$ cat config.mk
export PLATFORM = ihp-sg13g2
export DESIGN_NAME = one_wire_master_flat
export DESIGN_NICKNAME = d
export VERILOG_FILES = /design/src/rtl/one_wire_pkg.sv /design/src/rtl/one_wire_master_if.sv /design/src/rtl/one_wire_crc8.sv /design/src/rtl/one_wire_master.sv /design/src/flat_wrapper.sv
export SDC_FILE = /design/constraint.sdc
export NUM_CORES = 1
export LEC_CHECK = 0
export ABC_AREA = 1
export BUFFER_PORTS_ARGS = -buffer_cell sg13g2_buf_2
export CORE_MARGIN = 25
export CORE_UTILIZATION = 30
export CTS_CLUSTER_DIAMETER = 100
export DETAILED_ROUTE_END_ITERATION = 8
export PLACE_DENSITY = 0.58
export SETUP_SLACK_MARGIN = 0.05
export SLEW_MARGIN = 10
export SYNTH_ARGS = -nofsm -noshare
export SYNTH_HDL_FRONTEND = slang
export SYNTH_SLANG_ARGS = --single-unit
export TNS_END_PERCENT = 100
$ cat constraint.sdc
create_clock -name clk -period 1.8 [get_ports clk]
set_input_delay 0.09 -clock clk [delete_from_list [all_inputs] [get_ports clk]]
set_output_delay 0.09 -clock clk [all_outputs]
set_load 0.02 [all_outputs]
$ cat src/rtl/one_wire_pkg.sv
// ---------------------------------------------------------------------------
// one_wire_pkg
// Shared definitions for the 1-Wire bus master:
//   op_e         command opcodes carried on cmd_op
//   state_e      master sequencer states
//   CRC_POLY     reflected Dallas/Maxim CRC-8 polynomial
//   us2cyc()     converts a microsecond figure into clk cycles
// ---------------------------------------------------------------------------
package one_wire_pkg;

  typedef enum logic [1:0] {
    OP_RESET   = 2'd0,
    OP_WRITE   = 2'd1,
    OP_READ    = 2'd2,
    OP_TRIPLET = 2'd3
  } op_e;

  typedef enum logic [2:0] {
    S_IDLE,
    S_RST_LOW,
    S_RST_WAIT,
    S_SLOT_LOW,
    S_SLOT_WAIT,
    S_REC,
    S_DONE
  } state_e;

  localparam logic [7:0] CRC_POLY = 8'h8C;

  function automatic int unsigned us2cyc(input int unsigned us, input int unsigned mhz);
    return us * mhz;
  endfunction

endpackage

$ cat src/rtl/one_wire_master_if.sv
// ---------------------------------------------------------------------------
// one_wire_master_if
// Command / response channel between the register bank and the 1-Wire master.
//   cmd_valid/cmd_ready  request handshake (op, nbits, data, dir)
//   rsp_valid            one-cycle completion pulse; rsp_* hold afterwards
//   rsp_data/presence/crc/crc_ok/trip/err  result fields
// Modports: master (the bus engine), slave (the command issuer).
// ---------------------------------------------------------------------------
interface one_wire_master_if;
  logic        cmd_valid;
  logic        cmd_ready;
  logic [1:0]  cmd_op;
  logic [6:0]  cmd_nbits;
  logic [63:0] cmd_data;
  logic        cmd_dir;

  logic        rsp_valid;
  logic [63:0] rsp_data;
  logic        rsp_presence;
  logic [7:0]  rsp_crc;
  logic        rsp_crc_ok;
  logic [2:0]  rsp_trip;
  logic        rsp_err;

  modport master (
    input  cmd_valid, cmd_op, cmd_nbits, cmd_data, cmd_dir,
    output cmd_ready, rsp_valid, rsp_data, rsp_presence, rsp_crc,
           rsp_crc_ok, rsp_trip, rsp_err
  );

  modport slave (
    output cmd_valid, cmd_op, cmd_nbits, cmd_data, cmd_dir,
    input  cmd_ready, rsp_valid, rsp_data, rsp_presence, rsp_crc,
           rsp_crc_ok, rsp_trip, rsp_err
  );
endinterface

$ cat src/rtl/one_wire_crc8.sv
// ---------------------------------------------------------------------------
// one_wire_crc8
// Bit-serial Dallas CRC-8 (reflected polynomial 0x8C), one bit per enabled cycle.
//   clk     clock
//   clr     synchronous clear to 0x00 (has priority over en)
//   en      consume bit_in this cycle
//   bit_in  next received bit, LSB first
//   crc     running remainder
// ---------------------------------------------------------------------------
module one_wire_crc8
  import one_wire_pkg::*;
(
  input  logic       clk,
  input  logic       clr,
  input  logic       en,
  input  logic       bit_in,
  output logic [7:0] crc
);

  logic mix;

  assign mix = crc[0] ^ bit_in;

  always_ff @(posedge clk) begin
    if (clr) begin
      crc <= '0;
    end else if (en) begin
      crc <= (crc >> 1) ^ (mix ? CRC_POLY : 8'h00);
    end
  end

endmodule

$ cat src/rtl/one_wire_master.sv
// ---------------------------------------------------------------------------
// one_wire_master
// 1-Wire bus master: RESET/presence, WRITE and READ of 1..64 bits LSB first,
// ROM-search TRIPLET, CRC-8 over read bits, error reporting.
//   clk, reset   clock and synchronous active-high reset
//   bus          command/response channel (one_wire_master_if.master)
//   ow_oe        1 = pull the open-drain line low
//   ow_in        asynchronous bus level, synchronised internally
// All timing parameters are in microseconds and scaled by CLK_MHZ.
// ---------------------------------------------------------------------------
module one_wire_master
  import one_wire_pkg::*;
#(
  parameter int unsigned CLK_MHZ     = 24,
  parameter int unsigned T_RSTL_US   = 480,
  parameter int unsigned T_RSTH_US   = 480,
  parameter int unsigned T_PDI_US    = 70,
  parameter int unsigned T_LOW0_US   = 60,
  parameter int unsigned T_LOW1_US   = 6,
  parameter int unsigned T_SAMPLE_US = 12,
  parameter int unsigned T_SLOT_US   = 70,
  parameter int unsigned T_REC_US    = 2
) (
  input  logic              clk,
  input  logic              reset,
  one_wire_master_if.master bus,
  output logic              ow_oe,
  input  logic              ow_in
);

  localparam int unsigned C_RSTL   = us2cyc(T_RSTL_US, CLK_MHZ);
  localparam int unsigned C_RSTH   = us2cyc(T_RSTH_US, CLK_MHZ);
  localparam int unsigned C_PDI    = us2cyc(T_PDI_US, CLK_MHZ);
  localparam int unsigned C_LOW0   = us2cyc(T_LOW0_US, CLK_MHZ);
  localparam int unsigned C_LOW1   = us2cyc(T_LOW1_US, CLK_MHZ);
  localparam int unsigned C_SAMPLE = us2cyc(T_SAMPLE_US, CLK_MHZ);
  localparam int unsigned C_SLOT   = us2cyc(T_SLOT_US, CLK_MHZ);
  localparam int unsigned C_REC    = us2cyc(T_REC_US, CLK_MHZ);

  localparam int unsigned C_M0  = (C_RSTL > C_RSTH) ? C_RSTL : C_RSTH;
  localparam int unsigned C_M1  = (C_M0 > C_SLOT) ? C_M0 : C_SLOT;
  localparam int unsigned C_M2  = (C_M1 > C_LOW0) ? C_M1 : C_LOW0;
  localparam int unsigned C_MAX = (C_M2 > C_REC) ? C_M2 : C_REC;
  localparam int          CW    = $clog2(C_MAX) + 1;

  typedef logic [CW-1:0] cnt_t;

  state_e      state, state_d;
  cnt_t        cnt, cnt_d;

  op_e         op_q;
  logic [6:0]  nbits_q;
  logic [63:0] data_q;
  logic        dir_q;
  logic [6:0]  bit_n;

  logic        ow_meta, ow_sync;

  logic [63:0] rsp_data_q;
  logic        presence_q;
  logic [2:0]  trip_q;
  logic        err_q;
  logic        have_result;
  logic [7:0]  crc;

  op_e         cmd_op_e;
  logic        accept;
  logic        len_bad;
  logic        write_bit;
  cnt_t        low_len;
  logic        sample_pt;
  logic        rec_end;
  logic        last_slot;
  logic        trip_stop;
  logic        dir_calc;

  assign cmd_op_e = op_e'(bus.cmd_op);
  assign accept   = (state == S_IDLE) && bus.cmd_valid;
  assign len_bad  = ((cmd_op_e == OP_WRITE) || (cmd_op_e == OP_READ)) &&
                    ((bus.cmd_nbits == 7'd0) || (bus.cmd_nbits > 7'd64));

  // Reads and TRIPLET id/cmp slots behave like writing a 1 (short low pulse).
  always_comb begin
    write_bit = 1'b1;
    if (op_q == OP_WRITE) begin
      write_bit = data_q[bit_n[5:0]];
    end else if ((op_q == OP_TRIPLET) && (bit_n == 7'd2)) begin
      write_bit = trip_q[2];
    end
  end

  assign low_len   = write_bit ? cnt_t'(C_LOW1) : cnt_t'(C_LOW0);
  assign sample_pt = ((state == S_SLOT_LOW) || (state == S_SLOT_WAIT)) &&
                     (cnt == cnt_t'(C_SAMPLE));
  assign rec_end   = (state == S_REC) && (cnt == cnt_t'(C_REC - 1));
  assign trip_stop = trip_q[0] & trip_q[1];
  assign dir_calc  = (trip_q[0] != trip_q[1]) ? trip_q[0] : dir_q;
  assign last_slot = (op_q == OP_TRIPLET) ?
                     ((bit_n == 7'd2) || ((bit_n == 7'd1) && trip_stop)) :
                     (bit_n == (nbits_q - 7'd1));

  // Stage: bus input synchroniser
  always_ff @(posedge clk) begin
    ow_meta <= ow_in;
    ow_sync <= ow_meta;
  end

  // Stage: sequencer state register
  always_ff @(posedge clk) begin
    if (reset) begin
      state <= S_IDLE;
      cnt   <= '0;
    end else begin
      state <= state_d;
      cnt   <= cnt_d;
    end
  end

  // The slot counter runs straight through SLOT_LOW into SLOT_WAIT so that
  // the sample point and slot end are both measured from slot start.
  always_comb begin
    state_d = state;
    cnt_d   = cnt + cnt_t'(1);
    unique case (state)
      S_IDLE: begin
        cnt_d = '0;
        if (bus.cmd_valid) begin
          if (cmd_op_e == OP_RESET) state_d = S_RST_LOW;
          else if (len_bad)         state_d = S_DONE;
          else                      state_d = S_SLOT_LOW;
        end
      end
      S_RST_LOW: begin
        if (cnt == cnt_t'(C_RSTL - 1)) begin
          state_d = S_RST_WAIT;
          cnt_d   = '0;
        end
      end
      S_RST_WAIT: begin
        if (cnt == cnt_t'(C_RSTH)) begin
          state_d = S_DONE;
          cnt_d   = '0;
        end
      end
      S_SLOT_LOW: begin
        if (cnt == (low_len - cnt_t'(1))) state_d = S_SLOT_WAIT;
      end
      S_SLOT_WAIT: begin
        if (cnt == cnt_t'(C_SLOT - 1)) begin
          state_d = S_REC;
          cnt_d   = '0;
        end
      end
      S_REC: begin
        if (cnt == cnt_t'(C_REC - 1)) begin
          cnt_d   = '0;
          state_d = last_slot ? S_DONE : S_SLOT_LOW;
        end
      end
      S_DONE: begin
        state_d = S_IDLE;
        cnt_d   = '0;
      end
      default: begin
        state_d = S_IDLE;
        cnt_d   = '0;
      end
    endcase
  end

  // Stage: command latch, bus driver and result registers
  always_ff @(posedge clk) begin
    if (reset) begin
      ow_oe       <= 1'b0;
      rsp_data_q  <= '0;
      presence_q  <= 1'b0;
      trip_q      <= '0;
      err_q       <= 1'b0;
      have_result <= 1'b0;
    end else begin
      ow_oe       <= (state_d == S_RST_LOW) || (state_d == S_SLOT_LOW);
      have_result <= (state_d == S_DONE) || (have_result && !accept);

      if (accept) begin
        op_q       <= cmd_op_e;
        nbits_q    <= bus.cmd_nbits;
        data_q     <= bus.cmd_data;
        dir_q      <= bus.cmd_dir;
        bit_n      <= '0;
        rsp_data_q <= '0;
        presence_q <= 1'b0;
        trip_q     <= '0;
        err_q      <= len_bad;
      end

      if ((state == S_RST_WAIT) && (cnt == cnt_t'(C_PDI))) begin
        presence_q <= ~ow_sync;
      end

      if (sample_pt) begin
        if (op_q == OP_READ) begin
          rsp_data_q[bit_n[5:0]] <= ow_sync;
        end else if (op_q == OP_TRIPLET) begin
          if (bit_n == 7'd0) trip_q[0] <= ow_sync;
          if (bit_n == 7'd1) trip_q[1] <= ow_sync;
        end
      end

      // After the cmp slot, either pick the search direction or flag that
      // no device answered (both id and cmp read as 1).
      if (rec_end) begin
        bit_n <= bit_n + 7'd1;
        if ((op_q == OP_TRIPLET) && (bit_n == 7'd1)) begin
          if (trip_stop) err_q     <= 1'b1;
          else           trip_q[2] <= dir_calc;
        end
      end
    end
  end

  one_wire_crc8 u_crc (
    .clk    (clk),
    .clr    (reset || accept),
    .en     (sample_pt && (op_q == OP_READ)),
    .bit_in (ow_sync),
    .crc    (crc)
  );

  assign bus.cmd_ready    = (state == S_IDLE);
  assign bus.rsp_valid    = (state == S_DONE);
  assign bus.rsp_data     = rsp_data_q;
  assign bus.rsp_presence = presence_q;
  assign bus.rsp_crc      = crc;
  assign bus.rsp_crc_ok   = have_result && (crc == 8'h00);
  assign bus.rsp_trip     = trip_q;
  assign bus.rsp_err      = err_q;

endmodule

$ cat src/flat_wrapper.sv
// flat-port wrapper written by rule: the top's interface ports become plain ports
module one_wire_master_flat import one_wire_pkg::*;
#(
  parameter int unsigned CLK_MHZ     = 24,
  parameter int unsigned T_RSTL_US   = 480,
  parameter int unsigned T_RSTH_US   = 480,
  parameter int unsigned T_PDI_US    = 70,
  parameter int unsigned T_LOW0_US   = 60,
  parameter int unsigned T_LOW1_US   = 6,
  parameter int unsigned T_SAMPLE_US = 12,
  parameter int unsigned T_SLOT_US   = 70,
  parameter int unsigned T_REC_US    = 2
)
  (clk, reset, ow_oe, ow_in, bus_cmd_valid, bus_cmd_op, bus_cmd_nbits, bus_cmd_data, bus_cmd_dir, bus_cmd_ready, bus_rsp_valid, bus_rsp_data, bus_rsp_presence, bus_rsp_crc, bus_rsp_crc_ok, bus_rsp_trip, bus_rsp_err);
  one_wire_master_if bus_i ();
  input  logic clk;
  input  logic reset;
  output logic ow_oe;
  input  logic ow_in;
  input wire logic [$bits(bus_i.cmd_valid)-1:0] bus_cmd_valid;
  input wire logic [$bits(bus_i.cmd_op)-1:0] bus_cmd_op;
  input wire logic [$bits(bus_i.cmd_nbits)-1:0] bus_cmd_nbits;
  input wire logic [$bits(bus_i.cmd_data)-1:0] bus_cmd_data;
  input wire logic [$bits(bus_i.cmd_dir)-1:0] bus_cmd_dir;
  output wire logic [$bits(bus_i.cmd_ready)-1:0] bus_cmd_ready;
  output wire logic [$bits(bus_i.rsp_valid)-1:0] bus_rsp_valid;
  output wire logic [$bits(bus_i.rsp_data)-1:0] bus_rsp_data;
  output wire logic [$bits(bus_i.rsp_presence)-1:0] bus_rsp_presence;
  output wire logic [$bits(bus_i.rsp_crc)-1:0] bus_rsp_crc;
  output wire logic [$bits(bus_i.rsp_crc_ok)-1:0] bus_rsp_crc_ok;
  output wire logic [$bits(bus_i.rsp_trip)-1:0] bus_rsp_trip;
  output wire logic [$bits(bus_i.rsp_err)-1:0] bus_rsp_err;
  assign bus_i.cmd_valid = bus_cmd_valid;
  assign bus_i.cmd_op = bus_cmd_op;
  assign bus_i.cmd_nbits = bus_cmd_nbits;
  assign bus_i.cmd_data = bus_cmd_data;
  assign bus_i.cmd_dir = bus_cmd_dir;
  assign bus_cmd_ready = bus_i.cmd_ready;
  assign bus_rsp_valid = bus_i.rsp_valid;
  assign bus_rsp_data = bus_i.rsp_data;
  assign bus_rsp_presence = bus_i.rsp_presence;
  assign bus_rsp_crc = bus_i.rsp_crc;
  assign bus_rsp_crc_ok = bus_i.rsp_crc_ok;
  assign bus_rsp_trip = bus_i.rsp_trip;
  assign bus_rsp_err = bus_i.rsp_err;
  one_wire_master #(.CLK_MHZ(CLK_MHZ), .T_RSTL_US(T_RSTL_US), .T_RSTH_US(T_RSTH_US), .T_PDI_US(T_PDI_US), .T_LOW0_US(T_LOW0_US), .T_LOW1_US(T_LOW1_US), .T_SAMPLE_US(T_SAMPLE_US), .T_SLOT_US(T_SLOT_US), .T_REC_US(T_REC_US)) u_core (.clk(clk), .reset(reset), .bus(bus_i), .ow_oe(ow_oe), .ow_in(ow_in));
endmodule
# Word-level counts from Yosys, hierarchy flattened
# Index checks and enable logic that the tools add are counted.
# word_totals
register_bits	180
output_inout_bits	81
elab_cells	129
# op_classes
n_addsub	4
n_lt_le_gt_ge	3
n_eq_ne	25
mux	47
n_bitwise	5
n_reduce_logical	29
# op_table
cell	n
$mux W64	4
$pmux W15 S5	1
$bwmux W64	1
$mux W15	4
$eq A15 B11 Y1 const B	2
$eq A15 B14 Y1 const B	2
$mux W3	10
$pmux W3 S6	1
$mux W1	17
$add A15 B1 Y15 const B	1
$eq A15 B15 Y1	1
$eq A15 B6 Y1 const B	1
$eq A15 B9 Y1 const B	1
$sub A15 B1 Y15 const B	1
$logic_not A7 Y1	2
$mux W7	2
$eq A3 B3 Y1 const B	4
$logic_and A1 B1 Y1	12
$mux W11	1
$eq A3 B2 Y1 const B	3
$logic_not A8 Y1	1
$mux W8	1
$xor A7 B8 Y8	1
$add A7 B1 Y7 const B	1
other kinds (23)	38

# Depth between registers and ports, before layout
# Gate-level depths: netlist (run 1).
# depth
ltp_word	11
depth_mapped	21
ltp_nobuf	19

# By module
# From an unflattened synthesis (run 1), not the netlist that was laid out.
# unflattened
cells_unflattened	1021
area_unflattened_um2	16724.3
# by_module_without_submodules
module	instances	cells_per_inst	area_per_inst_um2	seq_area_each_um2
one_wire_master	1	976	16013.0	8426.1
one_wire_crc8	1	45	711.2	391.9

# Least setup slack after synthesis (run 1)
# Ideal clock, no wire load.
# synth_timing
path_kind	register to register
start	register u_core.state[1]
end	register u_core.data_q[34]
setup_ns	0.122
arrival_time_ns	1.417
path_slack_ns	0.261
stages_incl_launch_ff	11
n_path_buf	4
synth_period_minus_slack_ns	1.539
path_cell_list	dfrbpq_1 -> buf_2 -> nor3_1 -> inv_1 -> nor2_2 -> inv_2 -> nor2_1 -> buf_2 -> buf_2 -> buf_2 -> mux2_1
# synth_via
elab_chain_cells	3
# synth_rtl
item	line	rtl
from (decl)	one_wire_master.sv:48	state_e state, state_d;
from (signal assigned)	one_wire_master.sv:114	state <= state_d;
$logic_not A3 Y1	-	
net bus_cmd_ready	flat_wrapper.sv:25	output wire logic [$bits(bus_i.cmd_ready)-1:0] bus_cmd_ready;
$logic_and A1 B1 Y1	one_wire_master.sv:78	assign accept = (state == S_IDLE) && bus.cmd_valid;
$reduce_and A2 Y1 (no source line)	-	
to (signal assigned)	one_wire_master.sv:187	data_q <= bus.cmd_data;
to (decl)	one_wire_master.sv:53	logic [63:0] data_q;
# The timed path passes the listed nets, and every way through them passes these cells.
# A chain may end at the register's enable or synchronous reset.

# Worst setup path in the final report (run 1)
# layout_timing
start	register u_core.state[0]
end	register u_core.rsp_data_q[44], in the netlist u_core.bus.rsp_data[44]
# layout_via
elab_chain_cells	7
# layout_rtl
item	line	rtl
$logic_not A3 Y1	one_wire_master.sv:78	
$logic_and A1 B1 Y1	one_wire_master.sv:78	
$mux W64	one_wire_master.sv:184	if (accept) begin
$mux W64	one_wire_master.sv:173	if (reset) begin
$bwmux W64	one_wire_master.sv:202	rsp_data_q[bit_n[5:0]] <= ow_sync;
$mux W64	one_wire_master.sv:201	if (op_q == OP_READ) begin
$mux W64 *	one_wire_master.sv:200	if (sample_pt) begin
to (signal, indexed assignment)	one_wire_master.sv:202	
to (decl)	one_wire_master.sv:59	logic [63:0] rsp_data_q;
# Every way passes the cells marked *; elsewhere a longest branch is shown, timed or not. The select of a mux whose other input is x is not followed.

==> metrics, run 1 <==
hold slack=roughly 170 ps; I/O pins=~160; worst r2r path cells=13; pins over their fanout limit=1; pin count of the biggest net entering global routing=17; violated checks=fanout limit; Rel. slew slack=0.8578; max-slew violation count=0; sequential fraction of design power=0.542; Peak VDD IR=0.006836 V; Net Sw Frac=0.1970; crit-path max FO=8; syn avg cell area=16.89 sq um; post-synth cell types=30; Data arrival, critical path=1900 ps; CP most frequent cell=nor2_1; register area share after synthesis=0.5200; Pwr Total=12.25 mW; hold path start=bus_cmd_valid; Cell Area, Synth=16960 sq um; worst hold stages=5; Synth Flop Type=dfrbpq_1; Setup Skew=approximately 22 ps; first-pass GRT wire length=62130 um; H-tree depth=5; Hold EP=u_core.bus.rsp_trip[0]; Die Wd=287.8 um; layout cell share with drive strength beyond 1=0.2073; Final Hold Fails=0; pre-CTS setup slack=-67.59 ps; RR Startpoint=u_core.state[0]; Core ar.=55570 sq um; FMAX=0.6012 GHz; setup slack, reg-to-reg=140 ps; clock power share=0.329; 1st-iter DRT viols=381; area of the multi-input gates=7102 sq um; register bit count reported by yosys=180; antenna cell count=0; switching power=2.413 mW; crit path from=u_core.state[0]; wirelength, routed=around 42000 um; startpoint class of the critical path=register; CP endpoint kind=register; initial core utilization=0.3052; total number of vias=8468; post-route minimum period=about 1700 ps; TritonCTS buffer count=about 50; antenna violations before repair=0; Vias/cell=5.502; cell area after layout=23220 sq um; worst skew pair latency=390 ps; Mapped Cells=1004; TritonCTS clock tree=done; CP max stage cell=dfrbpq_1; crit path buf inv count=5; gr ovfl total=0; internal power=9.832 mW; Worst-path clk slew=30 ps; Hold Path Class=in2reg; number of max-cap violations=0; row cnt=62; Longest Clk Path Bufs=3; drt pass-1 iters=4; clock root buffer=buf_8; Metal3 WL=19460 um; final setup margin=between 100 and 150 ps; count of final setup violators=0; critical path class=reg2reg; number of global-route vias before repair=8779; Remaining DRCs=0; Die ar.=82810 sq um; Comb power frac=0.129; max incr delay on CP=about 250 ps; number of synthesis warnings=1; Metal4 WL=910 um; Sequential Area=8822 sq um; Static Leak=2172 nW; Tapcells=0; DR WL/cell=roughly 27 um; Detail Route Antenna Nets=0; DR top layer=Metal5; Port Buffer Count=158; status=complete, but fails checks; actual slew at the worst max-slew pin=356.5 ps; hpwl dp=~33000 um; fillers=3362; r2r endpoint=u_core.bus.rsp_data[44]; WL Metal2=21570 um; GRT Total Usage=0.06602; P&R area growth vs syn=36.91%; CP cell instances=inv_2, nor2_1, nand2_1, inv_1, nor2_1, nor3_2, nand2_2, buf_4, nor2b_1, buf_8, buf_1, a22oi_1, nor3_1; CP required=2040 ps; RSZ-0062 raised after global routing=true; power density over the cells=between 500 and 600 nW/um^2; Die H=between 200 and 300 um; placed cell areas=20040 sq um; family with the most delay on the worst path=simple AND/OR/NAND/NOR gates; period utilization=0.9241; CTS sink cnt=180; GPL Wtd Cong=0.5097; Layout Nets=1607
## per-layer routing
| metal | GRT usage | vias up |
|---|---|---|
| Metal1 | - | 4495 |
| Metal2 | 0.1558 | 3831 |
| Metal3 | 0.1122 | 140 |
| Metal4 | 0.0002081 | 2 |
| Metal5 | 0 | - |
## cells in the mapped netlist (3+ instances only)
cell type,number,share of area
buf_1,38,0.016
dfrbpq_1,180,0.52
and3_1,60,0.045
a22oi_1,68,0.044
inv_2,9,0.0039
nand2_1,77,0.033
nor2_1,81,0.035
nand3_1,42,0.022
buf_2,27,0.014
a21oi_1,30,0.016
nand4_1,6,0.0039
nand2_2,8,0.0051
nor2_2,18,0.012
nand3b_1,3,0.0022
mux2_1,68,0.073
nor3_1,108,0.058
buf_8,5,0.0070
o21ai_1,24,0.013
nor2b_1,34,0.018
buf_4,6,0.0051
nand2b_1,9,0.0048
nor3_2,4,0.0039
nor4_1,13,0.0083
inv_1,65,0.021
xnor2_1,14,0.012
## what timing repair did
item / in CTS / in global routing
endpoints found under the setup margin: 11 / 60
setup buffers: 3 / 14
resized for setup: 5 / 39
endpoints found under the hold margin: 78 / 0
pin swaps: 2 / 19
hold buffers: 76 / 0
cloned: 0 / 0
## cells by family after synthesis
group	count (synthesis)	share of synthesized area
flops	180	0.5200
simple gates	464	0.2513
mux	68	0.07275
compound gates	124	0.07389
buf+inv	152	0.06880
xor+xnor	15	0.01284
other cells	1	0.0004280
## worst max path at each step
stage / endpoint / slack (ps) / cells past startpoint
after CTS: u_core.ow_oe / 50 / 20
after floorplan: u_core.data_q[34] / 260 / 10
after global placement: u_core.bus.rsp_data[43] / -50 / 7
after detailed placement: u_core.bus.rsp_data[35] / -70 / 7
after global routing: u_core.ow_oe / 10 / 19
final: u_core.bus.rsp_data[44] / 140 / 13
## layout by cell type, fill, tap and decap left out
cell,n
buf_2,179
dlygate4sd3_1,76
buf_16,16
nor3_1,98
buf_4,7
mux2_1,68
nand2_1,70
nand4_1,6
tiehi,180
nor2b_1,30
xnor2_1,14
a21oi_2,1
buf_8,46
inv_4,4
inv_2,9
dfrbpq_2,2
nor2_1,77
buf_1,96
inv_1,75
dfrbpq_1,178
nor3_2,14
nand3b_1,3
a22oi_1,68
a21o_1,2
xor2_1,1
and2_1,1
o21ai_1,24
nor4_1,13
nor2_2,22
nand3_1,42
nand2_2,15
a21oi_1,29
nor2b_2,4
nand2b_1,9
and3_1,60
## final cells by class
class                           instances  share of cell area
Timing Repair Buffer                  371              0.1710
Sequential cell                       180              0.3799
Multi-Input combinational cell        671              0.3058
Tie cell                              180             0.05626
Clock buffer                           49             0.06478
Clock inverter                         12            0.002813
Inverter                               76             0.01946
## power groups by stage
| stage | sequential (mW) | clock [mW] | combinational, mW |
|---|---|---|---|
| finish | 6.63 | 4.03 | 1.58 |
| global route | 6.70 | 4.28 | 1.75 |
| CTS | 6.64 | 4.09 | 1.52 |
| floorplan | 6.50 | 0 | 1.07 |
| global placement | 6.69 | 0 | 1.39 |
| detailed placement | 6.69 | 0 | 1.40 |
## flip-flops by register name, summed over array words and instances, names as in the netlist
name,cells
u_core.bus.rsp_presence,1
u_core.u_crc.crc,8
u_core.have_result,1
u_core.bit_n,7
u_core.op_q,2
u_core.ow_sync,1
u_core.ow_meta,1
u_core.bus.rsp_trip,3
u_core.data_q,64
u_core.nbits_q,7
u_core.bus.rsp_err,1
u_core.ow_oe,1
u_core.dir_q,1
u_core.state,3
u_core.bus.rsp_data,64
u_core.cnt,15
## per-stage QoR
step	util	TNS [ps]	std cells
floorplan	-	0	1183
global placement	0.3607	-144.3	1385
detailed placement	0.3607	-217.9	1385
CTS	0.4122	0	1525
global route	0.4179	0	1539
finish	0.4179	0	1539
## worst min-delay path, stage by stage
cell,delay (ps)
buf_2,70
inv_1,60
nor2_2,130
o21ai_1,80
and3_1,80
No activity file was read; power rests on OpenSTA's default activity.
==> run 2: changes to the inputs <==
- ABC_AREA: 1 -> unset
==> run 2 against run 1 <==
Against the previous run: the flow still finishes with violations (fanout limit); power down 0.52%; clock skew down 16 ps; synthesized cell count down 5.2%; highest routed layer unchanged.
==> metrics, run 2 <==
status=complete, but fails checks; violated checks=fanout limit; Tapcells=0 (unchanged); Final Hold Fails=0 (unchanged); GPL Wtd Cong=0.5219 (+2.4%); pre-CTS setup slack=57.67 ps (+125.3 ps); Static Leak=2169 nW (about the same); hpwl dp=31710 um (-3.6%); row cnt=62 (unchanged); clock root buffer=buf_8; max-slew violation count=0 (unchanged); period utilization=0.9544 (+0.03026); Worst-path clk slew=30 ps (about the same); Die Wd=287.6 um (about the same); Vias/cell=5.488 (-0.26%); Yosys top cell area share=0.5205 (about the same); initial core utilization=0.3049 (-0.0003265); CP cell instances=nor4_2, nand4_1, or3_1, nand2b_2, nor4_2, buf_1, nand4_1, mux2_1, and2_1; antenna cell count=0 (unchanged); worst skew pair latency=370 ps (-20 ps); Remaining DRCs=0 (unchanged); startpoint class of the critical path=register; Placed Cells=1335 (-3.6%); CP endpoint kind=register; Peak VDD IR=0.009853 V (+44%); Core ar.=55570 sq um (unchanged); Metal3 WL=19320 um (-0.77%); Die ar.=82740 sq um (about the same); commonest cells in the netlist=180 x dfrbpq_1, 144 x nand3_1, 100 x nand2_1, 87 x a21oi_1, 85 x mux2_1; max incr delay on CP=230 ps (-20 ps); crit-path max FO=3 (-5); dominant cell type by area after synthesis=dfrbpq_1; Setup Skew=5.649 ps (-16.50 ps); drt pass-1 iters=4 (unchanged); CP required=2060 ps (+20 ps); commonest non-fill, non-tap cell in the layout=buf_2; power density over the cells=525.6 nW/um^2 (-0.35%); 1st-iter DRT viols=344 (-9.7%); syn avg cell area=17.80 sq um (+5.3%); Cell Area, Synth=16940 sq um (-0.11%); RSZ-0062 raised after global routing=true; H-tree depth=5 (unchanged); commonest cells after routing, fill and taps aside=181 x buf_2, 180 x tiehi, 176 x dfrbpq_1; Layout Nets=1551 (-3.5%); register bit count reported by yosys=180 (unchanged); count of final setup violators=0 (unchanged); GRT Total Usage=0.06416 (-0.001861); DR top layer=Metal5; number of synthesis warnings=1 (unchanged); FMAX=0.5821 GHz (-3.2%); Longest Clk Path Bufs=3 (unchanged); crit path buf inv count=1 (-4); Final Non-Filler Cells=1483 (-3.6%); CTS sink cnt=180 (unchanged); total negative slack=0 ps (unchanged); register area share after synthesis=0.5205 (about the same); gr ovfl total=0 (unchanged); P&R area growth vs syn=36.82% (about the same); first-pass GRT wire length=60720 um (-2.3%); pins over their fanout limit=1 (unchanged); Sequential Area=8825 sq um (about the same); antenna violations before repair=0 (unchanged); number of global-route vias before repair=8548 (-2.6%); Synth Flop Type=dfrbpq_1; TritonCTS clock tree=done; post-route minimum period=1718 ps (+54.46 ps); WL Metal2=20970 um (-2.8%); number of max-cap violations=0 (unchanged); DR WL/cell=27.52 um (+0.95%); CP max stage cell=nand4_1; total number of vias=8139 (-3.9%); fillers=3375 (+0.39%); area of the multi-input gates=7319 sq um (+3.1%); post-synth cell types=33 (+10%); largest cells by area after synthesis=dfrbpq_1 52%, mux2_1 9.1%, nand3_1 7.7%, a21oi_1 4.7%, nand2_1 4.3%; Port Buffer Count=158 (unchanged); Detail Route Antenna Nets=0 (unchanged); Pwr Total=12.18 mW (-0.52%); TritonCTS buffer count=49 (unchanged); Hold Path Class=in2reg; layout cell share with drive strength beyond 1=0.1800 (-0.02724); Data arrival, critical path=1980 ps (+80 ps); Die H=287.6 um (about the same); Mapped Cells=952 (-5.2%); critical path class=reg2reg; family with the most delay on the worst path=simple AND/OR/NAND/NOR gates; pin count of the biggest net entering global routing=17 (unchanged); final setup margin=82.16 ps (-54.46 ps); wirelength, routed=40820 um (-2.7%); Metal4 WL=510 um (-44%); I/O pins=159 (unchanged); Rel. slew slack=0.8726 (+0.01481); actual slew at the worst max-slew pin=319.4 ps (-37.13 ps); count leader, synth=dfrbpq_1
-- run 2: kinds of logic (layout without fill, tap and decap cells) --
logic type,Yosys count,count (layout),synth area share
other,1,180,0.0004284
DFF,180,180,0.5205
buffers and inverters,110,462,0.04937
muxes,98,98,0.1203
xor gates and xnor gates,29,29,0.02485
AOI/OAI and AO/OA,109,109,0.06081
and+or+nand+nor,425,425,0.2238
-- run 2: tightest hold or removal path, delay by kind of cell --
family,cells,cell delay [ps]
compound gates,1,110
buf+inv,1,110
simple gates,1,70
-- run 2: timing repair --
item / in CTS / in global routing
pin swaps: 1 / 14
hold endpoints to repair: 75 / 0
setup buffers: 0 / 12
endpoints found under the setup margin: 4 / 73
resized for setup: 1 / 16
hold buffers: 75 / 0
-- run 2: through the flow --
step / cell area, sq um / hold slack, ps / util
finish: 23180 / 45.70 / 0.4171
global route: 23180 / 38.54 / 0.4171
CTS: 23020 / 32.14 / 0.4142
detailed placement: 20220 / 182.1 / 0.3639
global placement: 20210 / 183.2 / 0.3638
floorplan: 18240 / 122.2 / -
-- run 2: power by group --
group / internal, mW / total [mW] / switching, mW
registers: 6.37 / 6.68 / 0.307
clock network: 2.66 / 4.01 / 1.35
logic: 0.863 / 1.50 / 0.634
total: 9.89 / 12.2 / 2.29
-- run 2: area by class of cell --
class / count / area share
timing repair buffer: 382 / 0.1750
clock inverter: 12 / 0.002818
sequential: 180 / 0.3807
multi-input combinational: 661 / 0.3157
tie: 180 / 0.05636
clock buffer: 49 / 0.06489
inverter: 19 / 0.004461
-- run 2: metal layers --
metal / GRT usage / up-vias
Metal5: 0 / -
Metal4: 0 / 3
Metal3: 0.1120 / 100
Metal2: 0.1479 / 3668
Metal1: - / 4368
-- run 2: path summary, 6_finish.rpt --
check	start	end	slack [ps]	cells after the start
worst max-delay path	u_core.cnt[2]	u_core.bus.rsp_data[59]	80	9
worst max register to register	u_core.cnt[2]	u_core.bus.rsp_data[59]	80	9
worst min register to register	u_core.ow_meta	u_core.ow_sync	200	0
worst min-delay path	reset	u_core.bus.rsp_trip[2]	50	3
